$ cat config.mk
export PLATFORM = asap7
export DESIGN_NAME = mem_io_bridge
export DESIGN_NICKNAME = d
export VERILOG_FILES = /design/src/rtl/mem_io_bridge_pkg.sv /design/src/rtl/mem_io_bridge_io_tx_fifo.sv /design/src/rtl/mem_io_bridge.sv
export SDC_FILE = /design/constraint.sdc
export NUM_CORES = 1
export LEC_CHECK = 0
export BUFFER_PORTS_ARGS = -buffer_cell BUFx4_ASAP7_75t_R
export CAP_MARGIN = 10
export CORE_MARGIN = 1
export CORE_UTILIZATION = 30
export CORNER = TC
export CTS_CLUSTER_SIZE = 28
export DETAILED_ROUTE_END_ITERATION = 10
export PLACE_DENSITY = 0.58
export SKIP_CTS_REPAIR_TIMING = 1
export SYNTH_ARGS = -nofsm -noshare
export SYNTH_HDL_FRONTEND = slang
export SYNTH_SLANG_ARGS = --single-unit
$ cat constraint.sdc
# times in ps, capacitances in fF
create_clock -name clk_in -period 440 [get_ports clk_in]
set_input_delay 132 -clock clk_in [delete_from_list [all_inputs] [get_ports clk_in]]
set_output_delay 132 -clock clk_in [all_outputs]
set_load 5 [all_outputs]
$ cat src/rtl/mem_io_bridge_pkg.sv
// Shared definitions for the memory / I/O bridge.
// Holds the I/O map (base address, UART and cycle-counter offsets),
// the read-source selector type and the region decode helper.
package mem_io_bridge_pkg;

  localparam int unsigned DATA_W    = 8;
  localparam int unsigned DEC_W     = 18;

  localparam logic [DEC_W-1:0] IO_BASE     = 18'h30000;
  localparam logic [1:0]       IO_UART_OFS = 2'h0;
  localparam logic [2:0]       IO_CLK_OFS  = 3'h4;

  // Selects where mem_din comes from in the cycle after a request.
  typedef enum logic {
    SRC_RAM = 1'b0,
    SRC_IO  = 1'b1
  } rd_src_e;

  // The top quarter of the decoded 256KB window is I/O; the rest is RAM.
  function automatic logic is_io_addr(input logic [DEC_W-1:0] a);
    return a[DEC_W-1:DEC_W-2] == 2'b11;
  endfunction

endpackage

$ cat src/rtl/mem_io_bridge_io_tx_fifo.sv
// UART transmit FIFO.
// Pointers are one bit wider than the index so full and empty are told
// apart without a separate flag; occupancy is wr_ptr - rd_ptr.
// The caller only pushes when there is room (or a pop in the same cycle)
// and only pops when non-empty.
// Ports:
//   clk_in, rst_in  clock, synchronous active-high reset
//   push, push_data write one entry
//   pop             retire the head entry
//   pop_data        head entry
//   empty, full     occupancy flags
//   count           current occupancy
module mem_io_bridge_io_tx_fifo
  import mem_io_bridge_pkg::*;
#(
  parameter int unsigned DEPTH_LOG2 = 3
) (
  input  logic                  clk_in,
  input  logic                  rst_in,
  input  logic                  push,
  input  logic [DATA_W-1:0]     push_data,
  input  logic                  pop,
  output logic [DATA_W-1:0]     pop_data,
  output logic                  empty,
  output logic                  full,
  output logic [DEPTH_LOG2:0]   count
);

  localparam int unsigned PTR_W = DEPTH_LOG2 + 1;
  localparam int unsigned DEPTH = 1 << DEPTH_LOG2;

  logic [PTR_W-1:0]  wr_ptr_q, wr_ptr_d;
  logic [PTR_W-1:0]  rd_ptr_q, rd_ptr_d;
  logic [DATA_W-1:0] mem_q [DEPTH];

  // Pointer advance.
  always_comb begin
    wr_ptr_d = wr_ptr_q;
    rd_ptr_d = rd_ptr_q;
    if (push) wr_ptr_d = wr_ptr_q + PTR_W'(1);
    if (pop)  rd_ptr_d = rd_ptr_q + PTR_W'(1);
  end

  always_ff @(posedge clk_in) begin
    if (rst_in) begin
      wr_ptr_q <= '0;
      rd_ptr_q <= '0;
    end else begin
      wr_ptr_q <= wr_ptr_d;
      rd_ptr_q <= rd_ptr_d;
    end
  end

  // Storage needs no reset; only entries between the pointers are ever read.
  always_ff @(posedge clk_in) begin
    if (push) mem_q[wr_ptr_q[DEPTH_LOG2-1:0]] <= push_data;
  end

  assign pop_data = mem_q[rd_ptr_q[DEPTH_LOG2-1:0]];
  assign count    = wr_ptr_q - rd_ptr_q;
  assign empty    = (wr_ptr_q == rd_ptr_q);
  assign full     = (count == PTR_W'(DEPTH));

endmodule

$ cat src/rtl/mem_io_bridge.sv
// Bridge between the cpu byte-wide memory bus and RAM / memory-mapped I/O.
// mem_a[17:16]==2'b11 selects I/O, everything else goes to the RAM.
// I/O map: 0x30000 UART (write = TX byte, read = RX byte),
//          0x30004 write = program stop, 0x30004..7 read = cycle counter.
// Optional feature: define MEM_IO_CYCLE_COUNTER_EN to build the 32-bit
// cycle counter; without it the counter bytes read as 0.
// Ports:
//   clk_in, rst_in, rdy_in          clock, sync active-high reset, cpu ready
//   mem_a, mem_dout, mem_wr, mem_din cpu memory bus
//   ram_a, ram_we, ram_wdata, ram_rdata  single-port RAM (1-cycle read)
//   tx_data, tx_valid, tx_ready     UART transmit stream
//   rx_data, rx_valid, rx_pop       UART receive byte and consume pulse
//   io_buffer_full, program_stop, tx_overflow  status to cpu / host
module mem_io_bridge
  import mem_io_bridge_pkg::*;
#(
  parameter int unsigned TX_DEPTH_LOG2  = 3,
  parameter int unsigned FULL_MARGIN    = 2,
  parameter int unsigned RAM_ADDR_WIDTH = 17
) (
  input  logic                      clk_in,
  input  logic                      rst_in,
  input  logic                      rdy_in,
  input  logic [31:0]               mem_a,
  input  logic [7:0]                mem_dout,
  input  logic                      mem_wr,
  output logic [7:0]                mem_din,
  output logic                      io_buffer_full,
  output logic [RAM_ADDR_WIDTH-1:0] ram_a,
  output logic                      ram_we,
  output logic [7:0]                ram_wdata,
  input  logic [7:0]                ram_rdata,
  output logic [7:0]                tx_data,
  output logic                      tx_valid,
  input  logic                      tx_ready,
  input  logic [7:0]                rx_data,
  input  logic                      rx_valid,
  output logic                      rx_pop,
  output logic                      program_stop,
  output logic                      tx_overflow
);

  localparam int unsigned CNT_W = TX_DEPTH_LOG2 + 1;
  localparam int unsigned DEPTH = 1 << TX_DEPTH_LOG2;
  localparam logic [DEC_W-1:0] IO_UART_ADDR = IO_BASE | DEC_W'(IO_UART_OFS);
  localparam logic [DEC_W-1:0] IO_CLK_ADDR  = IO_BASE | DEC_W'(IO_CLK_OFS);

  logic unused_addr_hi;
  assign unused_addr_hi = ^mem_a[31:DEC_W];

  // Address decode.
  logic is_io, uart_hit, clk_hit, stop_hit, io_wr, io_rd;
  assign is_io    = is_io_addr(mem_a[DEC_W-1:0]);
  assign uart_hit = (mem_a[DEC_W-1:0] == IO_UART_ADDR);
  assign clk_hit  = (mem_a[DEC_W-1:2] == IO_CLK_ADDR[DEC_W-1:2]);
  assign stop_hit = (mem_a[DEC_W-1:0] == IO_CLK_ADDR);
  assign io_wr    = rdy_in && is_io && mem_wr;
  assign io_rd    = rdy_in && is_io && !mem_wr;

  // RAM is driven combinationally in the request cycle.
  assign ram_a     = mem_a[RAM_ADDR_WIDTH-1:0];
  assign ram_wdata = mem_dout;
  assign ram_we    = rdy_in && !is_io && mem_wr;

  // TX FIFO: a full FIFO still takes a byte when the head leaves the same cycle.
  logic             fifo_empty, fifo_full, tx_pop, push_req, push_ok;
  logic [CNT_W-1:0] fifo_count, fifo_count_next;

  assign tx_valid = !fifo_empty;
  assign tx_pop   = tx_valid && tx_ready;
  assign push_req = io_wr && uart_hit && (mem_dout != 8'h00);
  assign push_ok  = push_req && (!fifo_full || tx_pop);
  assign fifo_count_next = fifo_count + CNT_W'(push_ok) - CNT_W'(tx_pop);

  mem_io_bridge_io_tx_fifo #(
    .DEPTH_LOG2 (TX_DEPTH_LOG2)
  ) u_io_tx_fifo (
    .clk_in    (clk_in),
    .rst_in    (rst_in),
    .push      (push_ok),
    .push_data (mem_dout),
    .pop       (tx_pop),
    .pop_data  (tx_data),
    .empty     (fifo_empty),
    .full      (fifo_full),
    .count     (fifo_count)
  );

  // Cycle counter byte for 0x30004..7; upper bytes come from the snapshot
  // taken on the byte-0 read so a multi-byte read is coherent.
  logic [7:0] clk_byte;
`ifdef MEM_IO_CYCLE_COUNTER_EN
  logic [31:0] cyc_cnt_q, cyc_cnt_d;
  logic [23:0] snap_q, snap_d;

  always_comb begin
    cyc_cnt_d = cyc_cnt_q;
    snap_d    = snap_q;
    clk_byte  = cyc_cnt_q[7:0];
    if (rdy_in) cyc_cnt_d = cyc_cnt_q + 32'd1;
    if (io_rd && clk_hit && (mem_a[1:0] == 2'd0)) snap_d = cyc_cnt_q[31:8];
    case (mem_a[1:0])
      2'd1:    clk_byte = snap_q[7:0];
      2'd2:    clk_byte = snap_q[15:8];
      2'd3:    clk_byte = snap_q[23:16];
      default: clk_byte = cyc_cnt_q[7:0];
    endcase
  end

  always_ff @(posedge clk_in) begin
    if (rst_in) begin
      cyc_cnt_q <= '0;
      snap_q    <= '0;
    end else begin
      cyc_cnt_q <= cyc_cnt_d;
      snap_q    <= snap_d;
    end
  end
`else
  assign clk_byte = 8'h00;
`endif

  // Read return and status state.
  rd_src_e    src_q, src_d;
  logic [7:0] io_byte_q, io_byte_d;
  logic [7:0] hold_q, hold_d;
  logic       req_q, req_d;
  logic       rx_pop_q, rx_pop_d;
  logic       overflow_q, overflow_d;
  logic       stop_pending_q, stop_pending_d;
  logic       program_stop_q, program_stop_d;
  logic       buf_full_q, buf_full_d;

  // RAM data arrives the cycle after the request, so mem_din is a mux;
  // while the cpu is frozen it replays the last returned byte.
  assign mem_din = !req_q           ? hold_q :
                   (src_q == SRC_RAM) ? ram_rdata : io_byte_q;

  always_comb begin
    src_d          = src_q;
    io_byte_d      = io_byte_q;
    hold_d         = mem_din;
    req_d          = rdy_in;
    rx_pop_d       = 1'b0;
    overflow_d     = overflow_q || (push_req && fifo_full && !tx_pop);
    stop_pending_d = stop_pending_q || (io_wr && stop_hit);
    program_stop_d = program_stop_q || (stop_pending_q && fifo_empty);
    buf_full_d     = (32'(DEPTH) - 32'(fifo_count_next)) <= 32'(FULL_MARGIN);
    if (rdy_in) begin
      src_d     = is_io ? SRC_IO : SRC_RAM;
      io_byte_d = 8'h00;
      if (io_rd && uart_hit) begin
        io_byte_d = rx_valid ? rx_data : 8'h00;
        rx_pop_d  = rx_valid;
      end else if (io_rd && clk_hit) begin
        io_byte_d = clk_byte;
      end
    end
  end

  always_ff @(posedge clk_in) begin
    if (rst_in) begin
      src_q          <= SRC_IO;
      io_byte_q      <= '0;
      hold_q         <= '0;
      req_q          <= 1'b0;
      rx_pop_q       <= 1'b0;
      overflow_q     <= 1'b0;
      stop_pending_q <= 1'b0;
      program_stop_q <= 1'b0;
      buf_full_q     <= 1'b0;
    end else begin
      src_q          <= src_d;
      io_byte_q      <= io_byte_d;
      hold_q         <= hold_d;
      req_q          <= req_d;
      rx_pop_q       <= rx_pop_d;
      overflow_q     <= overflow_d;
      stop_pending_q <= stop_pending_d;
      program_stop_q <= program_stop_d;
      buf_full_q     <= buf_full_d;
    end
  end

  assign rx_pop         = rx_pop_q;
  assign tx_overflow    = overflow_q;
  assign program_stop   = program_stop_q;
  assign io_buffer_full = buf_full_q;

endmodule

$ cat asap7_excerpts/config.mk
# From asap7/config.mk (excerpt)
# The design's config.mk overrides what is set with ?=.
export DONT_USE_CELLS          = *x1p*_ASAP7* *xp*_ASAP7*
export DONT_USE_CELLS          += SDF* ICG*
export IO_PLACER_H             ?= M4
export IO_PLACER_V             ?= M5
export PLACE_DENSITY ?= 0.60
export MIN_ROUTING_LAYER       ?= M2
export MIN_CLK_ROUTING_LAYER   ?= M4
export MAX_ROUTING_LAYER       ?= M7
$ cat asap7_excerpts/tech.lef
# From asap7/lef/asap7_tech_1x_201209.lef (excerpt)
LAYER M2
  TYPE ROUTING ;
  DIRECTION HORIZONTAL ;
  WIDTH 0.018 ;
  PITCH 0.045 0.036 ;
END M2
LAYER M3
  TYPE ROUTING ;
  DIRECTION VERTICAL ;
  PITCH 0.036 ;
  WIDTH 0.018 ;
END M3
LAYER M4
  TYPE ROUTING ;
  DIRECTION HORIZONTAL ;
  PITCH 0.048 ;
  WIDTH 0.024 ;
END M4
LAYER M5
  TYPE ROUTING ;
  DIRECTION VERTICAL ;
  PITCH 0.048 ;
  WIDTH 0.024 ;
END M5
LAYER M6
  TYPE ROUTING ;
  DIRECTION HORIZONTAL ;
  PITCH 0.064 ;
  WIDTH 0.032 ;
END M6
LAYER M7
  TYPE ROUTING ;
  DIRECTION VERTICAL ;
  PITCH 0.064 ;
  WIDTH 0.032 ;
  TYPE ROUTING ;
  DIRECTION VERTICAL ;
END M7
# From asap7/lef/asap7sc7p5t_28_R_1x_220121a.lef (excerpt)
SITE asap7sc7p5t
  CLASS CORE ;
  SIZE 0.054 BY 0.270 ;
END asap7sc7p5t
$ cat asap7_excerpts/setRC.tcl
# From asap7/setRC.tcl (excerpt)
# kohm/um and fF/um, for estimates until the routed wires are extracted.
set_layer_rc -layer M2 -resistance 4.62311E-02 -capacitance 1.84542E-01
set_layer_rc -layer M3 -resistance 3.63251E-02 -capacitance 1.53955E-01
set_layer_rc -layer M4 -resistance 2.03083E-02 -capacitance 1.89434E-01
set_layer_rc -layer M5 -resistance 1.93005E-02 -capacitance 1.71593E-01
set_layer_rc -layer M6 -resistance 1.18619E-02 -capacitance 1.76146E-01
set_layer_rc -layer M7 -resistance 1.25311E-02 -capacitance 1.47030E-01
set_wire_rc -signal -resistance 3.23151E-02 -capacitance 1.73323E-01
set_wire_rc -clock -resistance 5.13971E-02 -capacitance 1.44549E-01
$ cat asap7_excerpts/cells.lib
/* Excerpt of the cell library that the flow read, with its values unchanged. It holds, for a
   selection of cell families, the type with the most instances after synthesis of run 1. Some cells
   of the worst setup path after layout of run 1 are included. Delay tables are given for some arcs
   of that path, cut to the rows and columns near its slews and loads. Where several tables fit an
   arc's edges, the slowest sets its delay; tables that set no delay on this path are left out. All
   files have the units and conditions of the first. Everything else is left out. */
/* asap7/lib/NLDM/asap7sc7p5t_INVBUF_RVT_TT_nldm_220122.lib.gz */
library (asap7sc7p5t_INVBUF_RVT_TT_nldm_211120) {
  delay_model : table_lookup;
  capacitive_load_unit (1,ff);
  leakage_power_unit : "1pW";
  time_unit : "1ps";
  voltage_unit : "1V";
  input_threshold_pct_fall : 50;
  input_threshold_pct_rise : 50;
  nom_temperature : 25;
  nom_voltage : 0.7;
  output_threshold_pct_fall : 50;
  output_threshold_pct_rise : 50;
  slew_lower_threshold_pct_fall : 10;
  slew_lower_threshold_pct_rise : 10;
  slew_upper_threshold_pct_fall : 90;
  slew_upper_threshold_pct_rise : 90;
  operating_conditions (PVT_0P7V_25C) {
    process : 1;
    temperature : 25;
    voltage : 0.7;
  }
  lu_table_template (delay_template_7x7_x1) {
    variable_1 : input_net_transition;
    variable_2 : total_output_net_capacitance;
  }
  cell (BUFx2_ASAP7_75t_R) {
    area : 0.0729;
    leakage_power () {
      value : 136.426;
    }
    pin (Y) {
      direction : output;
      function : "A";
    }
    pin (A) {
      direction : input;
      capacitance : 0.534279;
      rise_capacitance : 0.534279;
      fall_capacitance : 0.53423;
    }
  }
  cell (BUFx3_ASAP7_75t_R) {
    area : 0.08748;
    pin (Y) {
      direction : output;
      function : "A";
      timing () {
        related_pin : "A";
        timing_sense : positive_unate;
        timing_type : combinational;
        cell_rise (delay_template_7x7_x1) {
          index_1 ("20, 40, 80, 160");
          index_2 ("1.44, 2.88, 5.76");
          values ( \
            "20.3993, 22.7706, 26.961", \
            "25.6271, 28.069, 32.3295", \
            "32.6833, 35.2581, 39.5581", \
            "41.9449, 44.8229, 49.3642" \
          );
        }
      }
    }
    pin (A) {
      direction : input;
      capacitance : 0.62959;
      rise_capacitance : 0.62959;
      fall_capacitance : 0.629566;
    }
  }
  cell (INVx1_ASAP7_75t_R) {
    area : 0.04374;
    leakage_power () {
      value : 51.1588;
    }
    pin (Y) {
      direction : output;
      function : "!A";
    }
    pin (A) {
      direction : input;
      capacitance : 0.619928;
      rise_capacitance : 0.619928;
      fall_capacitance : 0.619647;
    }
  }
}
/* asap7/lib/NLDM/asap7sc7p5t_OA_RVT_TT_nldm_211120.lib.gz */
library (asap7sc7p5t_OA_RVT_TT_nldm_211120) {
  lu_table_template (delay_template_7x7_x1) {
    variable_1 : input_net_transition;
    variable_2 : total_output_net_capacitance;
  }
  cell (OA211x2_ASAP7_75t_R) {
    area : 0.11664;
    pin (Y) {
      direction : output;
      function : "(A1 * B * C) + (A2 * B * C)";
      timing () {
        related_pin : "C";
        timing_sense : positive_unate;
        timing_type : combinational;
        when : "(A1 * A2 * B)";
        cell_fall (delay_template_7x7_x1) {
          index_1 ("5, 10, 20");
          index_2 ("1.44, 2.88, 5.76");
          values ( \
            "37.0058, 41.0607, 47.5157", \
            "38.6479, 42.7264, 49.1665", \
            "42.104, 46.1781, 52.5883" \
          );
        }
      }
    }
    pin (A1) {
      direction : input;
      capacitance : 0.488092;
      rise_capacitance : 0.483123;
      fall_capacitance : 0.488092;
    }
    pin (A2) {
      direction : input;
      capacitance : 0.516908;
      rise_capacitance : 0.516651;
      fall_capacitance : 0.516908;
    }
    pin (B) {
      direction : input;
      capacitance : 0.393812;
      rise_capacitance : 0.393812;
      fall_capacitance : 0.387549;
    }
    pin (C) {
      direction : input;
      capacitance : 0.404454;
      rise_capacitance : 0.404454;
      fall_capacitance : 0.395856;
    }
  }
  cell (OA21x2_ASAP7_75t_R) {
    area : 0.10206;
    leakage_power () {
      value : 177.822;
    }
    pin (Y) {
      direction : output;
      function : "(A1 * B) + (A2 * B)";
    }
    pin (A1) {
      direction : input;
      capacitance : 0.554684;
      rise_capacitance : 0.547145;
      fall_capacitance : 0.554684;
    }
    pin (A2) {
      direction : input;
      capacitance : 0.584891;
      rise_capacitance : 0.583924;
      fall_capacitance : 0.584891;
    }
    pin (B) {
      direction : input;
      capacitance : 0.572654;
      rise_capacitance : 0.572654;
      fall_capacitance : 0.565111;
    }
  }
}
/* asap7/lib/NLDM/asap7sc7p5t_SEQ_RVT_TT_nldm_220123.lib */
library (asap7sc7p5t_SEQ_RVT_TT_nldm_220123) {
  lu_table_template (delay_template_7x7) {
    variable_1 : input_net_transition;
    variable_2 : total_output_net_capacitance;
  }
  cell (DFFHQNx1_ASAP7_75t_R) {
    area : 0.2916;
    leakage_power () {
      value : 229.737;
    }
    pin (QN) {
      direction : output;
      function : "IQN";
    }
    pin (CLK) {
      direction : input;
      capacitance : 0.474736;
      rise_capacitance : 0.474467;
      fall_capacitance : 0.474736;
    }
    pin (D) {
      direction : input;
      capacitance : 0.558822;
      rise_capacitance : 0.558822;
      fall_capacitance : 0.555706;
    }
    ff (IQN,IQNN) {
      clocked_on : "CLK";
      next_state : "!D";
    }
  }
  cell (DFFHQNx2_ASAP7_75t_R) {
    area : 0.30618;
    pin (QN) {
      direction : output;
      function : "IQN";
      timing () {
        related_pin : "CLK";
        timing_sense : non_unate;
        timing_type : rising_edge;
        cell_rise (delay_template_7x7) {
          index_1 ("20, 40");
          index_2 ("2.88, 5.76, 11.52");
          values ( \
            "64.8046, 73.7333, 88.09", \
            "70.2242, 79.159, 93.5136" \
          );
        }
      }
    }
    pin (CLK) {
      direction : input;
      capacitance : 0.474859;
      rise_capacitance : 0.474859;
      fall_capacitance : 0.474516;
    }
    pin (D) {
      direction : input;
      capacitance : 0.559029;
      rise_capacitance : 0.559029;
      fall_capacitance : 0.555874;
    }
    ff (IQN,IQNN) {
      clocked_on : "CLK";
      next_state : "!D";
    }
  }
}
/* asap7/lib/NLDM/asap7sc7p5t_SIMPLE_RVT_TT_nldm_211120.lib.gz */
library (asap7sc7p5t_SIMPLE_RVT_TT_nldm_211120) {
  lu_table_template (delay_template_7x7_x1) {
    variable_1 : input_net_transition;
    variable_2 : total_output_net_capacitance;
  }
  cell (NAND2x1_ASAP7_75t_R) {
    area : 0.08748;
    leakage_power () {
      value : 91.2355;
    }
    pin (Y) {
      direction : output;
      function : "(!A) + (!B)";
      timing () {
        related_pin : "B";
        timing_sense : negative_unate;
        timing_type : combinational;
        cell_fall (delay_template_7x7_x1) {
          index_1 ("10, 20");
          index_2 ("0.72, 1.44, 2.88");
          values ( \
            "8.14373, 10.2745, 14.4145", \
            "10.2158, 13.1088, 17.7457" \
          );
        }
      }
    }
    pin (A) {
      direction : input;
      capacitance : 0.990183;
      rise_capacitance : 0.990183;
      fall_capacitance : 0.953971;
    }
    pin (B) {
      direction : input;
      capacitance : 0.990331;
      rise_capacitance : 0.988843;
      fall_capacitance : 0.990331;
    }
  }
  cell (OR3x1_ASAP7_75t_R) {
    area : 0.08748;
    pin (Y) {
      direction : output;
      function : "(A) + (B) + (C)";
      timing () {
        related_pin : "C";
        timing_sense : positive_unate;
        timing_type : combinational;
        cell_fall (delay_template_7x7_x1) {
          index_1 ("5, 10, 20");
          index_2 ("0.72, 1.44");
          values ( \
            "27.9606, 31.5357", \
            "29.074, 32.6708", \
            "31.1625, 34.7543" \
          );
        }
      }
    }
    pin (A) {
      direction : input;
      capacitance : 0.591509;
      rise_capacitance : 0.591509;
      fall_capacitance : 0.589412;
    }
    pin (B) {
      direction : input;
      capacitance : 0.553062;
      rise_capacitance : 0.541743;
      fall_capacitance : 0.553062;
    }
    pin (C) {
      direction : input;
      capacitance : 0.553348;
      rise_capacitance : 0.540973;
      fall_capacitance : 0.553348;
    }
  }
}
## Word-level counts from Yosys, hierarchy flattened

Memory sizes are Yosys's and may differ from the RTL's. A register that Yosys moved wholly into a read port is not among the register bits.
Index checks and enable logic that the tools add are counted.

| word-level totals | value |
|---|---|
| memories kept | 1 |
| bits of input ports | 62 |
| bits in registers | 31 |
| bits in writable memories | 64 |

| cells by class | value |
|---|---|
| mux-type cells | 9 |
| reductions and logical operators | 25 |
| order comparisons | 1 |
| bitwise gates (word level) | 2 |
| $add $sub $neg | 6 |
| equal/unequal tests | 5 |

Memories:

| memory | words | width | read ports | clocked after Yosys merged registers in | wr ports | RTL line | text |
|---|---|---|---|---|---|---|---|
| u_io_tx_fifo.mem_q | 8 | 8 | 1 | 1 | 1 | mem_io_bridge_io_tx_fifo.sv:34 | `logic [DATA_W-1:0] mem_q [DEPTH];` |

Operators by type and width:

| cell | count |
|---|---|
| $eq A18 B18 Y1 const B | 2 |
| $le A32 B2 Y1 const B | 1 |
| $mux W8 | 4 |
| $logic_and A1 B1 Y1 | 14 |
| $add A4 B1 Y4 const B | 2 |
| $reduce_bool A8 Y1 | 1 |
| $mux W3 | 2 |
| $logic_not A1 Y1 | 5 |
| $sub A4 B4 Y5 const A | 1 |
| $add A4 B1 Y4 | 1 |
| $eq A4 B4 Y1 | 1 |
| $eq A4 B4 Y1 const B | 1 |
| $logic_or A1 B1 Y1 | 4 |
| $sub A4 B1 Y4 | 1 |
| $sub A4 B4 Y4 | 1 |
| $mux W1 | 3 |
| $reduce_or A3 Y1 | 1 |
| $eq A2 B2 Y1 const B | 1 |
| $not A1 Y1 | 2 |

## Depth between registers and ports, before layout

Gate-level depths: netlist of run 1.

| depth | value |
|---|---|
| depth in word-level cells | 10 |
| gate-level depth with buffers | 15 |
| depth with buffers taken out | 14 |

## Cells and area by module

Synthesis of run 1 repeated with hierarchy kept, for this count alone.

| second synthesis, totals | value |
|---|---|
| cell total of the unflattened synthesis | 568 |
| area, all modules | 72.579 sq um |

Modules (own cells, without submodules):

| module | area each (sq um) | times used | sequential area each (sq um) | cells each |
|---|---|---|---|---|
| mem_io_bridge_io_tx_fifo | 52.852 | 1 | 21.870 | 399 |
| mem_io_bridge | 19.727 | 1 | 6.707 | 169 |

## Least setup slack after synthesis of run 1

No wires, ideal clock.

| path | value |
|---|---|
| path type | input to register |
| start | input mem_dout[1] |
| end | register buf_full_q, in the netlist io_buffer_full |
| stages | 12 |
| setup slack | -31.7 ps |
| arrival | 451.0 ps |
| setup time | 20.7 ps |
| data required time | 419.3 ps |
| path buffers | 2 |
| cells stage by stage | BUFx2 > OR4x1 > OA211x2 > NAND2x1 > AO21x1 > BUFx3 > OR2x2 > FAx1 > XNOR2x2 > XNOR2x2 > OR3x1 > OAI21x1 |

| on the way | value |
|---|---|
| longest elaborated chain between the ends | 7 |

Ends and longest elaborated chain:

| item | RTL line | text |
|---|---|---|
| from (decl) | mem_io_bridge.sv:25 | `input logic [7:0] mem_dout,` |
| $reduce_bool A8 Y1 | mem_io_bridge.sv:71 | `assign push_req = io_wr && uart_hit && (mem_dout != 8'h00);` |
| $logic_and A1 B1 Y1 | mem_io_bridge.sv:71 |  |
| $logic_and A1 B1 Y1 | mem_io_bridge.sv:72 | `assign push_ok = push_req && (!fifo_full \|\| tx_pop);` |
| $add A4 B1 Y4 | mem_io_bridge.sv:73 | `assign fifo_count_next = fifo_count + CNT_W'(push_ok) - CNT_W'(tx_pop);` |
| $sub A4 B1 Y4 | mem_io_bridge.sv:73 |  |
| $sub A4 B4 Y5 | mem_io_bridge.sv:148 | `buf_full_d = (32'(DEPTH) - 32'(fifo_count_next)) <= 32'(FULL_MARGIN);` |
| $le A32 B2 Y1 | mem_io_bridge.sv:148 |  |
| to (signal assigned) | mem_io_bridge.sv:181 | `buf_full_q <= buf_full_d;` |
| to (decl) | mem_io_bridge.sv:132 | `logic buf_full_q, buf_full_d;` |

Every way passes these cells.
A chain may end at the register's enable or synchronous reset.

## Cells and area after synthesis of run 1, for the excerpt's cell types

Cells by type:

| cell type | count | total area (sq um) |
|---|---|---|
| NAND2x1 | 104 | 9.098 |
| DFFHQNx1 | 98 | 28.577 |
| OA21x2 | 75 | 7.654 |
| BUFx2 | 55 | 4.010 |
| INVx1 | 45 | 1.968 |
| OA211x2 | 37 | 4.316 |
| OR3x1 | 14 | 1.225 |
| BUFx3 | 9 | 0.787 |
| types not in the excerpt (21) | 143 | 15.878 |
| all cells | 580 | 73.512 |

## Slew, load and delay along the final worst setup path of run 1

With extracted wires. A load is pins plus wire; the timer also models wire resistance, so a delay can differ from the table's value at that load.

| start of the path | value |
|---|---|
| path type | register to output |
| clock arrival at the launching flip-flop | 66.1 ps |

Arcs:

| cell type | arc | edges | input wire delay (ps) | input slew (ps) | fanout | output load (fF) | cell delay (ps) |
|---|---|---|---|---|---|---|---|
| DFFHQNx2 | CLK to QN | rise to rise | 0.0 | 29.9 | 6 | 8.79 | 83.2 |
| BUFx3 | A to Y | rise to rise | 2.1 | 57.3 | 5 | 4.61 | 33.6 |
| NAND2x1 | B to Y | rise to fall | 0.6 | 19.4 | 1 | 0.50 | 9.2 |
| OA211x2 | C to Y | fall to fall | 0.0 | 10.0 | 1 | 0.65 | 36.4 |
| OR3x1 | C to Y | fall to fall | 0.1 | 12.7 | 1 | 0.61 | 29.1 |
| OA21x2 | B to Y | fall to fall | 0.0 | 12.3 | 1 | 1.29 | 19.2 |
| BUFx6f | A to Y | fall to fall | 0.1 | 10.8 | 1 | 5.45 | 19.4 |

| end of the path | value |
|---|---|
| arrival | 300.3 ps |
| data required time | 308.0 ps |
| setup slack | 7.7 ps |

==> results of run 1 <==
-- sequential cells by signal (all words and copies together) (netlist names), 4 cells and up, named ones only --
register and count:
hold_q 8, u_io_tx_fifo.wr_ptr_q 4, u_io_tx_fifo.mem_q 64, u_io_tx_fifo.rd_ptr_q 4
io_byte_q 8
-- cells in the final DEF (no fill, tap or decap) --
master / netlist / final
NAND2x1_ASAP7_75t_R: 104 / 104
XNOR2x2_ASAP7_75t_R: 9 / 9
DFFHQNx2_ASAP7_75t_R: 0 / 1
OA21x2_ASAP7_75t_R: 75 / 75
BUFx12f_ASAP7_75t_R: 2 / 1
OA211x2_ASAP7_75t_R: 37 / 37
INVx2_ASAP7_75t_R: 0 / 1
NAND2x2_ASAP7_75t_R: 1 / 1
AOI21x1_ASAP7_75t_R: 9 / 9
NOR2x1_ASAP7_75t_R: 12 / 12
BUFx24_ASAP7_75t_R: 0 / 1
INVx3_ASAP7_75t_R: 0 / 1
BUFx2_ASAP7_75t_R: 55 / 1
AO221x1_ASAP7_75t_R: 1 / 1
AO21x1_ASAP7_75t_R: 19 / 19
AND5x1_ASAP7_75t_R: 1 / 1
AND3x1_ASAP7_75t_R: 13 / 13
BUFx3_ASAP7_75t_R: 9 / 31
AND2x2_ASAP7_75t_R: 16 / 16
BUFx6f_ASAP7_75t_R: 2 / 19
OR4x1_ASAP7_75t_R: 15 / 15
FAx1_ASAP7_75t_R: 2 / 2
OAI21x1_ASAP7_75t_R: 11 / 11
XOR2x2_ASAP7_75t_R: 7 / 7
NAND3x1_ASAP7_75t_R: 3 / 3
NOR3x1_ASAP7_75t_R: 1 / 1
CKINVDCx6p67_ASAP7_75t_R: 0 / 2
INVx1_ASAP7_75t_R: 45 / 43
BUFx10_ASAP7_75t_R: 0 / 2
OR2x2_ASAP7_75t_R: 12 / 12
INVx8_ASAP7_75t_R: 0 / 1
OR5x1_ASAP7_75t_R: 5 / 5
INVx6_ASAP7_75t_R: 0 / 1
BUFx4_ASAP7_75t_R: 0 / 95
DFFHQNx1_ASAP7_75t_R: 98 / 97
XNOR2x1_ASAP7_75t_R: 1 / 1
OR3x1_ASAP7_75t_R: 14 / 14
-- worst max-delay path: cells and delay by family, from the launching register on --
kind | cells | cell delay [ps]
compound gates | 2 | 56
buf+inv | 2 | 53
flops | 1 | 83
simple gates | 2 | 38
-- cell type report --
cell class,count,area (µm²)
repair buffers,138,14.7
flip-flops and latches,98,28.6
inverters,45,2.08
well taps,114,3.32
clock inverters,4,0.889
fillers,1109,152
multi-input cells,368,37.2
clock buffers,12,1.63
-- how the worst min path moves through the flow --
stage	startpoint	endpoint	slack (ps)	cells past startpoint
global route	u_io_tx_fifo.mem_q[6][4]	u_io_tx_fifo.mem_q[6][4]	66	2
detailed placement	u_io_tx_fifo.mem_q[6][6]	u_io_tx_fifo.mem_q[6][6]	65	2
CTS	u_io_tx_fifo.mem_q[6][6]	u_io_tx_fifo.mem_q[6][6]	64	2
floorplan	u_io_tx_fifo.mem_q[6][0]	u_io_tx_fifo.mem_q[6][0]	64	2
global placement	u_io_tx_fifo.mem_q[6][0]	u_io_tx_fifo.mem_q[6][0]	65	2
finish	u_io_tx_fifo.mem_q[6][6]	u_io_tx_fifo.mem_q[6][6]	64	2
-- cell families after synthesis --
| family | Yosys count | share of synthesized area (%) |
|---|---|---|
| flip-flops | 98 | 38.9 |
| AND/OR/NAND/NOR | 197 | 24.5 |
| AO/OA/AOI/OAI | 152 | 21.9 |
| XOR/XNOR | 17 | 3.73 |
| adder cells (fa/ha/maj) | 2 | 0.555 |
| buffers and inverters | 114 | 10.5 |
-- cells in the mapped netlist --
cell type and n:
AO221x1_ASAP7_75t_R 1, AND5x1_ASAP7_75t_R 1, INVx1_ASAP7_75t_R 45, BUFx6f_ASAP7_75t_R 2
NAND2x1_ASAP7_75t_R 104, OR2x2_ASAP7_75t_R 12, OA211x2_ASAP7_75t_R 37, BUFx4f_ASAP7_75t_R 1
DFFHQNx1_ASAP7_75t_R 98, AO21x1_ASAP7_75t_R 19, BUFx2_ASAP7_75t_R 55, NAND2x2_ASAP7_75t_R 1
XNOR2x2_ASAP7_75t_R 9, XOR2x2_ASAP7_75t_R 7, AND2x2_ASAP7_75t_R 16, OR4x1_ASAP7_75t_R 15
OAI21x1_ASAP7_75t_R 11, NOR3x1_ASAP7_75t_R 1, XNOR2x1_ASAP7_75t_R 1, OA21x2_ASAP7_75t_R 75
FAx1_ASAP7_75t_R 2, AND3x1_ASAP7_75t_R 13, AOI21x1_ASAP7_75t_R 9, BUFx3_ASAP7_75t_R 9
OR5x1_ASAP7_75t_R 5, NAND3x1_ASAP7_75t_R 3, NOR2x1_ASAP7_75t_R 12, OR3x1_ASAP7_75t_R 14
BUFx12f_ASAP7_75t_R 2
-- report_power, final --
part / total [mW] / internal [mW] / switching [mW]
sequential: 0.264 / 0.263 / 0.00179
clock: 0.177 / 0.0782 / 0.0985
combinational: 0.0504 / 0.0251 / 0.0252
-- metrics by stage --
step                      area (µm²)  TNS, ps  std cells  worst slack (ps)  hold slack, ps
after global placement          84.6     -573        758             -37.2            64.9
after detailed placement        84.6     -624        758             -41.0            64.9
after floorplan                 74.0    -18.1        580             -18.1            63.7
after global routing            88.5    -14.5        779             -3.01            66.3
after CTS                       87.2     -267        774             -35.3            64.3
final                           88.5        0        779              7.67            64.3
-- routing by layer --
metal,vias to the layer above,global-route usage (%)
M5,0,1.58
M3,233,11.8
M2,2717,13.9
M4,44,2.80
M6,0,0
M7,-,0
M1,2053,-
==> metrics.txt, run 1 <==
# TYPE chip_impl_metric gauge
chip_impl_metric{name="worstRegToRegCells",unit=""} 12
chip_impl_metric{name="netlist_area",unit="µm²"} 73.5
chip_impl_metric{name="die_x",unit="µm"} 17.7
chip_impl_metric{name="skew",unit="ps"} 4.62
chip_impl_metric{name="crit_path_max_fanout",unit=""} 6
chip_impl_info{name="hold_class",value="flip-flop to flip-flop"} 1
chip_impl_metric{name="layout_overhead_on_the_synthesized_area",unit="%"} 20.4
chip_impl_info{name="root_buffer_cell",value="BUFx4_ASAP7_75t_R"} 1
chip_impl_metric{name="timing.critical_path.arrival",unit="ps"} 300
chip_impl_metric{name="gpl.final_weighted_congestion",unit=""} 0.571
chip_impl_metric{name="drv_cap",unit=""} 0
chip_impl_metric{name="routed_wire_length_per_instance",unit="µm"} 2.03
chip_impl_metric{name="crit_required",unit="ps"} 308
chip_impl_metric{name="drt.antenna.violating_nets",unit=""} 0
chip_impl_info{name="rsz0062_at_grt",value="true"} 1
chip_impl_info{name="synthDominantAreaCellType",value="DFFHQNx1_ASAP7_75t_R"} 1
chip_impl_metric{name="viasPerCell",unit=""} 6.48
chip_impl_metric{name="route.detailed.drc",unit=""} 0
chip_impl_metric{name="setup.reg_to_reg.worst_slack",unit="ps"} 19
chip_impl_info{name="r2r-start",value="u_io_tx_fifo.wr_ptr_q[1]"} 1
chip_impl_info{name="status",value="finished clean"} 1
chip_impl_metric{name="vdd.ir_drop.worst",unit="mV"} 1.51
chip_impl_metric{name="finalSetupViolations",unit=""} 0
chip_impl_metric{name="cellLeakagePower",unit="nW"} 100
chip_impl_metric{name="floorplan.rows",unit=""} 57
chip_impl_metric{name="grt_overflow_total",unit=""} 0
chip_impl_info{name="r2r-end",value="io_buffer_full"} 1
chip_impl_metric{name="drt_first_iter_violations",unit=""} 70
chip_impl_metric{name="power_density",unit="nW/µm²"} 5550
chip_impl_metric{name="detailedPlacementHpwl",unit="mm"} 1.15
chip_impl_metric{name="floorplan.die_area",unit="µm²"} 312
chip_impl_metric{name="grt_max_degree",unit=""} 42
chip_impl_metric{name="chip_height",unit="µm"} 17.7
chip_impl_metric{name="post-route-period-util",unit="%"} 98.3
chip_impl_metric{name="synth.yosys.seq_area_share",unit="%"} 38.9
chip_impl_info{name="top_signal_layer_used",value="M5"} 1
chip_impl_info{name="start_kind",value="flip-flop"} 1
chip_impl_metric{name="finalHoldViolCount",unit=""} 0
chip_impl_metric{name="grt_first_pass_wirelength",unit="mm"} 2.40
chip_impl_metric{name="achievable-frequency",unit="MHz"} 2310
chip_impl_info{name="worst_path_max_delay_cell",value="DFFHQNx2_ASAP7_75t_R"} 1
chip_impl_metric{name="synth_nets",unit=""} 644
chip_impl_info{name="timing.critical_path.cells",value="BUFx3, NAND2x1, OA211x2, OR3x1, OA21x2, BUFx6f"} 1
chip_impl_info{name="ys_top_cells_by_area",value="DFFHQNx1_ASAP7_75t_R 39%, NAND2x1_ASAP7_75t_R 12%, OA21x2_ASAP7_75t_R 10%"} 1
chip_impl_metric{name="cts_clock_pin_slew_for_the_worst_setup_and_hold_paths",unit="ps"} 33
chip_impl_metric{name="number_of_global_route_vias_before_repair",unit=""} 4989
chip_impl_metric{name="layout-drive-gt1-share",unit="%"} 47.2
chip_impl_metric{name="firstDrtPassIters",unit=""} 4
chip_impl_metric{name="postSynthCellCount",unit=""} 580
chip_impl_metric{name="slew_viol_final",unit=""} 0
chip_impl_info{name="worstSetupPathType",value="flip-flop to output port"} 1
chip_impl_metric{name="route.layer.m2.wl",unit="µm"} 658
chip_impl_metric{name="relSlewSlack",unit="%"} 58.5
chip_impl_metric{name="io_buffers",unit=""} 94
chip_impl_info{name="cts_tree",value="built"} 1
chip_impl_metric{name="ys.warnings.count",unit=""} 1
chip_impl_metric{name="layout.core_utilization",unit="%"} 36.8
chip_impl_metric{name="floorplan.initialDensity",unit="%"} 30.6
chip_impl_metric{name="clk_latency",unit="ps"} 67
chip_impl_metric{name="io_pins",unit=""} 109
chip_impl_metric{name="clock_buffer_count_from_cts",unit=""} 9
chip_impl_info{name="crit_end",value="tx_data[6]"} 1
chip_impl_metric{name="synthesis.area_per_instance",unit="µm²"} 0.127
chip_impl_metric{name="route.final.wire_length",unit="mm"} 1.58
chip_impl_metric{name="cts.sinks",unit=""} 98
chip_impl_metric{name="m4RoutedLength",unit="µm"} 148
chip_impl_metric{name="h_tree_level_count",unit=""} 3
chip_impl_metric{name="critical-path-max-stage-delay",unit="ps"} 83
chip_impl_metric{name="synth.lib_cells_used.distinct",unit=""} 29
chip_impl_metric{name="finish.net_count",unit=""} 724
chip_impl_metric{name="core-area",unit="µm²"} 240
chip_impl_metric{name="design_power_total",unit="mW"} 0.492
chip_impl_metric{name="wl_m3",unit="µm"} 729
chip_impl_metric{name="worst_slew_pin_slew",unit="ps"} 133
chip_impl_metric{name="yosys_register_bits",unit=""} 98
chip_impl_metric{name="largest_buffer_count_on_any_clock_path",unit=""} 2
chip_impl_metric{name="synth_top_area_share",unit="%"} 38.9
chip_impl_metric{name="period_minus_slack",unit="ps"} 432
chip_impl_metric{name="via_count",unit=""} 5047
chip_impl_info{name="critPathCaptureType",value="output port"} 1
chip_impl_metric{name="global_route.usage.total",unit="%"} 6.12
chip_impl_metric{name="antenna_cells",unit=""} 0
Note: power is estimated with default switching activity, not from simulation.
==> inputs of run 2 (changes only) <==
--- a/config.mk
+++ b/config.mk
@@ -13,7 +13,7 @@
 export CTS_CLUSTER_SIZE = 28
 export DETAILED_ROUTE_END_ITERATION = 10
 export PLACE_DENSITY = 0.58
-export SKIP_CTS_REPAIR_TIMING = 1
+export RECOVER_POWER = 50
 export SYNTH_ARGS = -nofsm -noshare
 export SYNTH_HDL_FRONTEND = slang
 export SYNTH_SLANG_ARGS = --single-unit
==> metrics.txt, run 2 (synthesis results as in run 1) <==
# TYPE chip_impl_metric gauge
chip_impl_info{name="critPathCaptureType",value="output port"} 1
chip_impl_metric{name="skew",unit="ps"} 4.51
chip_impl_metric{name="via_count",unit=""} 5075
chip_impl_metric{name="layout_overhead_on_the_synthesized_area",unit="%"} 20.1
chip_impl_metric{name="design_power_total",unit="mW"} 0.491
chip_impl_metric{name="viasPerCell",unit=""} 6.51
chip_impl_metric{name="die_x",unit="µm"} 17.7
chip_impl_metric{name="number_of_buffers_inserted_to_repair_setup_after_cts",unit=""} 0
chip_impl_info{name="cts_tree",value="built"} 1
chip_impl_metric{name="period_minus_slack",unit="ps"} 432
chip_impl_metric{name="core-area",unit="µm²"} 240
chip_impl_metric{name="power_density",unit="nW/µm²"} 5550
chip_impl_metric{name="routed_wire_length_per_instance",unit="µm"} 2.04
chip_impl_metric{name="largest_buffer_count_on_any_clock_path",unit=""} 2
chip_impl_info{name="root_buffer_cell",value="BUFx4_ASAP7_75t_R"} 1
chip_impl_metric{name="clk_latency",unit="ps"} 67
chip_impl_metric{name="antenna_cells",unit=""} 0
chip_impl_metric{name="crit_required",unit="ps"} 308
chip_impl_metric{name="achievable-frequency",unit="MHz"} 2310
chip_impl_metric{name="post-route-period-util",unit="%"} 98.3
chip_impl_info{name="status",value="finished clean"} 1
chip_impl_metric{name="slew_viol_final",unit=""} 0
chip_impl_metric{name="io_pins",unit=""} 109
chip_impl_metric{name="route.detailed.drc",unit=""} 0
chip_impl_metric{name="h_tree_level_count",unit=""} 3
chip_impl_metric{name="cts_hold_buf",unit=""} 0
chip_impl_metric{name="grt_overflow_total",unit=""} 0
chip_impl_metric{name="drt.antenna.violating_nets",unit=""} 0
chip_impl_metric{name="finalHoldViolCount",unit=""} 0
chip_impl_metric{name="gpl.final_weighted_congestion",unit=""} 0.571
chip_impl_metric{name="drt_first_iter_violations",unit=""} 66
chip_impl_metric{name="io_buffers",unit=""} 94
chip_impl_metric{name="largest_register_ffs",unit=""} 64
chip_impl_metric{name="drv_cap",unit=""} 0
chip_impl_metric{name="floorplan.die_area",unit="µm²"} 312
chip_impl_metric{name="grt_first_pass_wirelength",unit="mm"} 2.45
chip_impl_metric{name="floorplan.initialDensity",unit="%"} 30.6
chip_impl_metric{name="relSlewSlack",unit="%"} 58.5
chip_impl_info{name="hold_class",value="flip-flop to flip-flop"} 1
chip_impl_metric{name="global_route.usage.total",unit="%"} 6.29
chip_impl_metric{name="area.sequential",unit="µm²"} 28.6
chip_impl_metric{name="cts_clock_pin_slew_for_the_worst_setup_and_hold_paths",unit="ps"} 32
chip_impl_metric{name="worst_slew_pin_slew",unit="ps"} 133
chip_impl_metric{name="multi_input_gate_area_in_the_final_layout",unit="µm²"} 37.3
chip_impl_info{name="worstSetupPathType",value="flip-flop to output port"} 1
chip_impl_metric{name="clock_buffer_count_from_cts",unit=""} 9
chip_impl_metric{name="layout-drive-gt1-share",unit="%"} 47.4
chip_impl_metric{name="layout.core_utilization",unit="%"} 36.8
chip_impl_metric{name="crit_path_max_fanout",unit=""} 8
chip_impl_metric{name="finalHoldWorstSlack",unit="ps"} 64.3
chip_impl_metric{name="finish.net_count",unit=""} 724
chip_impl_metric{name="grt_max_degree",unit=""} 33
chip_impl_metric{name="route.final.wire_length",unit="mm"} 1.59
chip_impl_metric{name="chip_height",unit="µm"} 17.7
chip_impl_info{name="start_kind",value="flip-flop"} 1
chip_impl_info{name="rsz0062_at_grt",value="true"} 1
chip_impl_metric{name="floorplan.rows",unit=""} 57
chip_impl_info{name="layout.cells.most_common",value="NAND2x1_ASAP7_75t_R"} 1
chip_impl_metric{name="finalSetupViolations",unit=""} 0
chip_impl_metric{name="timing.critical_path.arrival",unit="ps"} 300
chip_impl_metric{name="detailedPlacementHpwl",unit="mm"} 1.15
chip_impl_metric{name="number_of_fillers_in_the_final_layout",unit=""} 1110
chip_impl_metric{name="number_of_global_route_vias_before_repair",unit=""} 5024
chip_impl_metric{name="cts.sinks",unit=""} 98
chip_impl_metric{name="firstDrtPassIters",unit=""} 4
chip_impl_metric{name="cellLeakagePower",unit="nW"} 99.8
chip_impl_info{name="final_cell_mix",value="103 x NAND2x1_ASAP7_75t_R, 97 x DFFHQNx1_ASAP7_75t_R, 95 x BUFx4_ASAP7_75t_R"} 1
chip_impl_metric{name="vdd.ir_drop.worst",unit="mV"} 1.51
## run 2: changes by cell type in the layout (fill, tap and decap cells not counted)
cell,before,now
BUFx2_ASAP7_75t_R,1,15
BUFx3_ASAP7_75t_R,31,17
BUFx4f_ASAP7_75t_R,0,1
BUFx6f_ASAP7_75t_R,19,18
NAND2x1_ASAP7_75t_R,104,103
NAND2x2_ASAP7_75t_R,1,2
## run 2: critical path, stage by stage (launching register included)
cell and delay (ps):
DFFHQNx2_ASAP7_75t_R 84, BUFx12f_ASAP7_75t_R 30, INVx8_ASAP7_75t_R 9, OA211x2_ASAP7_75t_R 36, AO21x1_ASAP7_75t_R 25, OA21x2_ASAP7_75t_R 26
BUFx6f_ASAP7_75t_R 20
## run 2: timing repair
action / CTS / global route
gates cloned: 3 / 2
resized for setup: 21 / 21
hold endpoints to repair: 0 / 0
endpoints found under the setup margin: 8 / 8
pin swaps: 0 / 11
## run 2: per-layer routing
layer | wire length, µm | vias up | part of all wire [%] | track usage, %
M7 | 0 | - | 0 | 0
M6 | 0 | 0 | 0 | 0
M5 | 40 | 0 | 2.5 | 1.58
M4 | 154 | 45 | 9.7 | 2.80
M3 | 732 | 248 | 46 | 12.2
M2 | 660 | 2729 | 42 | 14.2
M1 | - | 2053 | - | -
## run 2: where the power goes
part	switching, mW	leakage (nW)	internal (mW)
registers	0.00179	21.1	0.263
logic	0.0252	75.9	0.0245
clock network	0.0982	2.75	0.0782
total	0.125	99.8	0.365
## run 2: final cells by class
class | count | share of cell area (%)
Timing Repair Buffer | 138 | 16.4
Clock buffer | 12 | 1.85
Tap cell | 114 | 3.76
Multi-Input combinational cell | 368 | 42.2
Clock inverter | 4 | 1.01
Sequential cell | 98 | 32.4
Inverter | 45 | 2.36
## run 2: final timing paths
check | from | to | slack (ps) | cells past startpoint
worst max-delay path | flip-flop | tx_data[7] | 8 | 6
worst min-delay path | u_io_tx_fifo.mem_q[6][6] | u_io_tx_fifo.mem_q[6][6] | 64 | 2
worst max register to register | u_io_tx_fifo.wr_ptr_q[1] | io_buffer_full | 19 | 13
worst min register to register | u_io_tx_fifo.mem_q[6][6] | u_io_tx_fifo.mem_q[6][6] | 64 | 2
## run 2: metrics by stage
stage	setup TNS (ps)	area [µm²]	setup slack, ps	cells
finish	0	88.3	7.65	779
global route	-10.4	88.3	-2.63	779
CTS	0	87.8	0.798	777
detailed placement	-624	84.6	-41.0	758
global placement	-573	84.6	-37.2	758
floorplan	-18.1	74.0	-18.1	580
==> inputs of run 3 (changes only) <==
--- a/config.mk
+++ b/config.mk
@@ -12,7 +12,7 @@
 export CORNER = TC
 export CTS_CLUSTER_SIZE = 28
 export DETAILED_ROUTE_END_ITERATION = 10
-export PLACE_DENSITY = 0.58
+export PLACE_DENSITY = 0.56
 export RECOVER_POWER = 50
 export SYNTH_ARGS = -nofsm -noshare
 export SYNTH_HDL_FRONTEND = slang
==> constraint.sdc (replaced) <==
# times in ps, capacitances in fF
create_clock -name clk_in -period 420 [get_ports clk_in]
set_input_delay 126 -clock clk_in [delete_from_list [all_inputs] [get_ports clk_in]]
set_output_delay 126 -clock clk_in [all_outputs]
set_load 5 [all_outputs]
==> metrics.txt, run 3 (synthesis results as in run 1) <==
# TYPE chip_impl_metric gauge
chip_impl_info{name="status",value="finished with violations"} 1
chip_impl_info{name="violations_in_the_final_reports",value="negative setup slack"} 1
chip_impl_metric{name="placed_area",unit="µm²"} 86.0
chip_impl_metric{name="finalHoldViolCount",unit=""} 0
chip_impl_info{name="rsz0062_at_grt",value="true"} 1
chip_impl_metric{name="skew",unit="ps"} 6.01
chip_impl_metric{name="drv_cap",unit=""} 0
chip_impl_metric{name="drt.antenna.violating_nets",unit=""} 0
chip_impl_metric{name="layout_overhead_on_the_synthesized_area",unit="%"} 21.6
chip_impl_metric{name="cts.sinks",unit=""} 98
chip_impl_metric{name="grt_overflow_total",unit=""} 0
chip_impl_metric{name="cts_clock_pin_slew_for_the_worst_setup_and_hold_paths",unit="ps"} 31
chip_impl_metric{name="path_buf_inv",unit=""} 3
chip_impl_metric{name="route.detailed.drc",unit=""} 0
chip_impl_metric{name="m4RoutedLength",unit="µm"} 136
chip_impl_metric{name="firstDrtPassIters",unit=""} 4
chip_impl_metric{name="h_tree_level_count",unit=""} 3
chip_impl_info{name="top_signal_layer_used",value="M5"} 1
chip_impl_metric{name="io_buffers",unit=""} 94
chip_impl_metric{name="die_x",unit="µm"} 17.7
chip_impl_metric{name="critical-path-max-stage-delay",unit="ps"} 84
chip_impl_info{name="timing.critical_path.cells",value="BUFx12f, INVx8, OA211x2, AO21x1, OA21x2, BUFx6f"} 1
chip_impl_metric{name="layout-drive-gt1-share",unit="%"} 49.0
chip_impl_metric{name="routed_wire_length_per_instance",unit="µm"} 1.97
chip_impl_metric{name="clk_latency",unit="ps"} 68
chip_impl_metric{name="crit_required",unit="ps"} 294
chip_impl_info{name="hold_class",value="flip-flop to flip-flop"} 1
chip_impl_metric{name="slew_viol_final",unit=""} 0
chip_impl_metric{name="route.final.wire_length",unit="mm"} 1.57
chip_impl_metric{name="worst_slew_pin_slew",unit="ps"} 83.5
chip_impl_metric{name="floorplan.rows",unit=""} 57
chip_impl_metric{name="vdd.ir_drop.worst",unit="mV"} 2.13
chip_impl_metric{name="gpl.final_weighted_congestion",unit=""} 0.568
chip_impl_metric{name="cellLeakagePower",unit="nW"} 103
chip_impl_metric{name="largest_register_ffs",unit=""} 64
chip_impl_metric{name="chip_height",unit="µm"} 17.7
chip_impl_metric{name="cts_hold_buf",unit=""} 0
chip_impl_metric{name="route.layer.m2.wl",unit="µm"} 661
chip_impl_metric{name="design_area_final",unit="µm²"} 89.4
chip_impl_metric{name="grt_first_pass_wirelength",unit="mm"} 2.45
chip_impl_metric{name="grt_max_degree",unit=""} 33
chip_impl_metric{name="io_pins",unit=""} 109
chip_impl_metric{name="number_of_fillers_in_the_final_layout",unit=""} 1156
chip_impl_metric{name="post-route-period-util",unit="%"} 102
chip_impl_info{name="start_kind",value="flip-flop"} 1
chip_impl_metric{name="wl_m3",unit="µm"} 728
chip_impl_metric{name="period_minus_slack",unit="ps"} 426
chip_impl_metric{name="drt_first_iter_violations",unit=""} 68
chip_impl_info{name="critical_path.top_delay_family",value="compound AO/OA/AOI/OAI gates"} 1
chip_impl_info{name="worstSetupPathType",value="flip-flop to output port"} 1
chip_impl_info{name="critPathCaptureType",value="output port"} 1
chip_impl_metric{name="finish.net_count",unit=""} 740
chip_impl_metric{name="floorplan.initialDensity",unit="%"} 30.6
chip_impl_metric{name="timing.critical_path.arrival",unit="ps"} 300
chip_impl_metric{name="number_of_global_route_vias_before_repair",unit=""} 5080
chip_impl_metric{name="power_density",unit="nW/µm²"} 5540
chip_impl_metric{name="design_power_total",unit="mW"} 0.495
chip_impl_metric{name="antenna_cells",unit=""} 0
chip_impl_metric{name="via_count",unit=""} 5168
chip_impl_info{name="root_buffer_cell",value="BUFx4_ASAP7_75t_R"} 1
chip_impl_info{name="worst_path_max_delay_cell",value="DFFHQNx2_ASAP7_75t_R"} 1
chip_impl_metric{name="global_route.usage.total",unit="%"} 6.23
chip_impl_metric{name="largest_buffer_count_on_any_clock_path",unit=""} 2
chip_impl_metric{name="clock_buffer_count_from_cts",unit=""} 9
chip_impl_metric{name="post-place-cells",unit=""} 770
chip_impl_info{name="layout.cells.most_common",value="NAND2x1_ASAP7_75t_R"} 1
chip_impl_metric{name="layout_cells_excl_fill",unit=""} 795
chip_impl_metric{name="area.sequential",unit="µm²"} 28.6
chip_impl_metric{name="achievable-frequency",unit="MHz"} 2350
chip_impl_info{name="final_cell_mix",value="102 x NAND2x1_ASAP7_75t_R, 95 x DFFHQNx1_ASAP7_75t_R, 95 x BUFx4_ASAP7_75t_R"} 1
chip_impl_metric{name="relSlewSlack",unit="%"} 73.9
chip_impl_metric{name="finalSetupViolations",unit=""} 8
chip_impl_metric{name="multi_input_gate_area_in_the_final_layout",unit="µm²"} 37.4
chip_impl_metric{name="viasPerCell",unit=""} 6.50
chip_impl_metric{name="crit_path_max_fanout",unit=""} 8
chip_impl_metric{name="floorplan.die_area",unit="µm²"} 312
chip_impl_metric{name="setup_ws",unit="ps"} -6.41
chip_impl_info{name="cts_tree",value="built"} 1
chip_impl_metric{name="core-area",unit="µm²"} 240
chip_impl_metric{name="detailedPlacementHpwl",unit="mm"} 1.15
## run 3: cell count changes in the layout (fill, tap and decap cells not counted), sizes merged
cell     previous run  this run
INV                47        48
CKINVDC             2         1
BUF               150       166
## run 3: where the power goes
group | switching [mW] | leakage (nW) | total (mW) | internal (mW)
registers | 0.00188 | 21.2 | 0.277 | 0.275
clock network | 0.101 | 2.28 | 0.165 | 0.0647
logic | 0.0264 | 79.1 | 0.0528 | 0.0263
## run 3: final timing paths
path | startpoint | slack (ps) | end | cells after the start
max | flip-flop | -6 | tx_data[6] | 6
min reg2reg | u_io_tx_fifo.mem_q[6][5] | 64 | u_io_tx_fifo.mem_q[6][5] | 2
min | u_io_tx_fifo.mem_q[6][5] | 64 | u_io_tx_fifo.mem_q[6][5] | 2
max reg2reg | u_io_tx_fifo.wr_ptr_q[1] | 16 | io_buffer_full | 12
## run 3: layer usage
metal  track usage, %  up-vias
M4               2.99       39
M5               1.59        0
M7                  0        -
M3               12.1      219
M6                  0        0
M2               13.9     2825
M1                  -     2085
## run 3: layout make-up
type | instances | share of cell area [%]
well taps | 114 | 3.72
repair buffers | 154 | 17.9
clock buffers | 12 | 1.52
multi-input cells | 368 | 41.8
clock inverters | 4 | 0.766
flip-flops and latches | 98 | 32.0
inverters | 45 | 2.33
## run 3: what timing repair did
action	in CTS	in global routing
setup buffers	0	5
gates cloned	5	0
endpoints found under the setup margin	10	9
pin swaps	12	2
gates resized for setup	40	2
## run 3: worst min-delay path, stage by stage (launching register included)
cell and delay (ps):
DFFHQNx1_ASAP7_75t_R 57, NAND2x1_ASAP7_75t_R 10, OA21x2_ASAP7_75t_R 16
## run 3: through the flow
stage / hold slack (ps) / worst slack, ps / util (%) / TNS, ps
2_1_floorplan: 63.7 / -32.1 / - / -85.7
3_3_place_gp: 65.0 / -49.7 / 35.8 / -1538
3_5_place_dp: 65.0 / -54.1 / 35.8 / -1663
4_1_cts: 64.3 / -9.28 / 37.2 / -53.4
5_1_grt: 65.8 / -18.3 / 37.2 / -179
6_report: 64.1 / -6.41 / 37.2 / -38.3
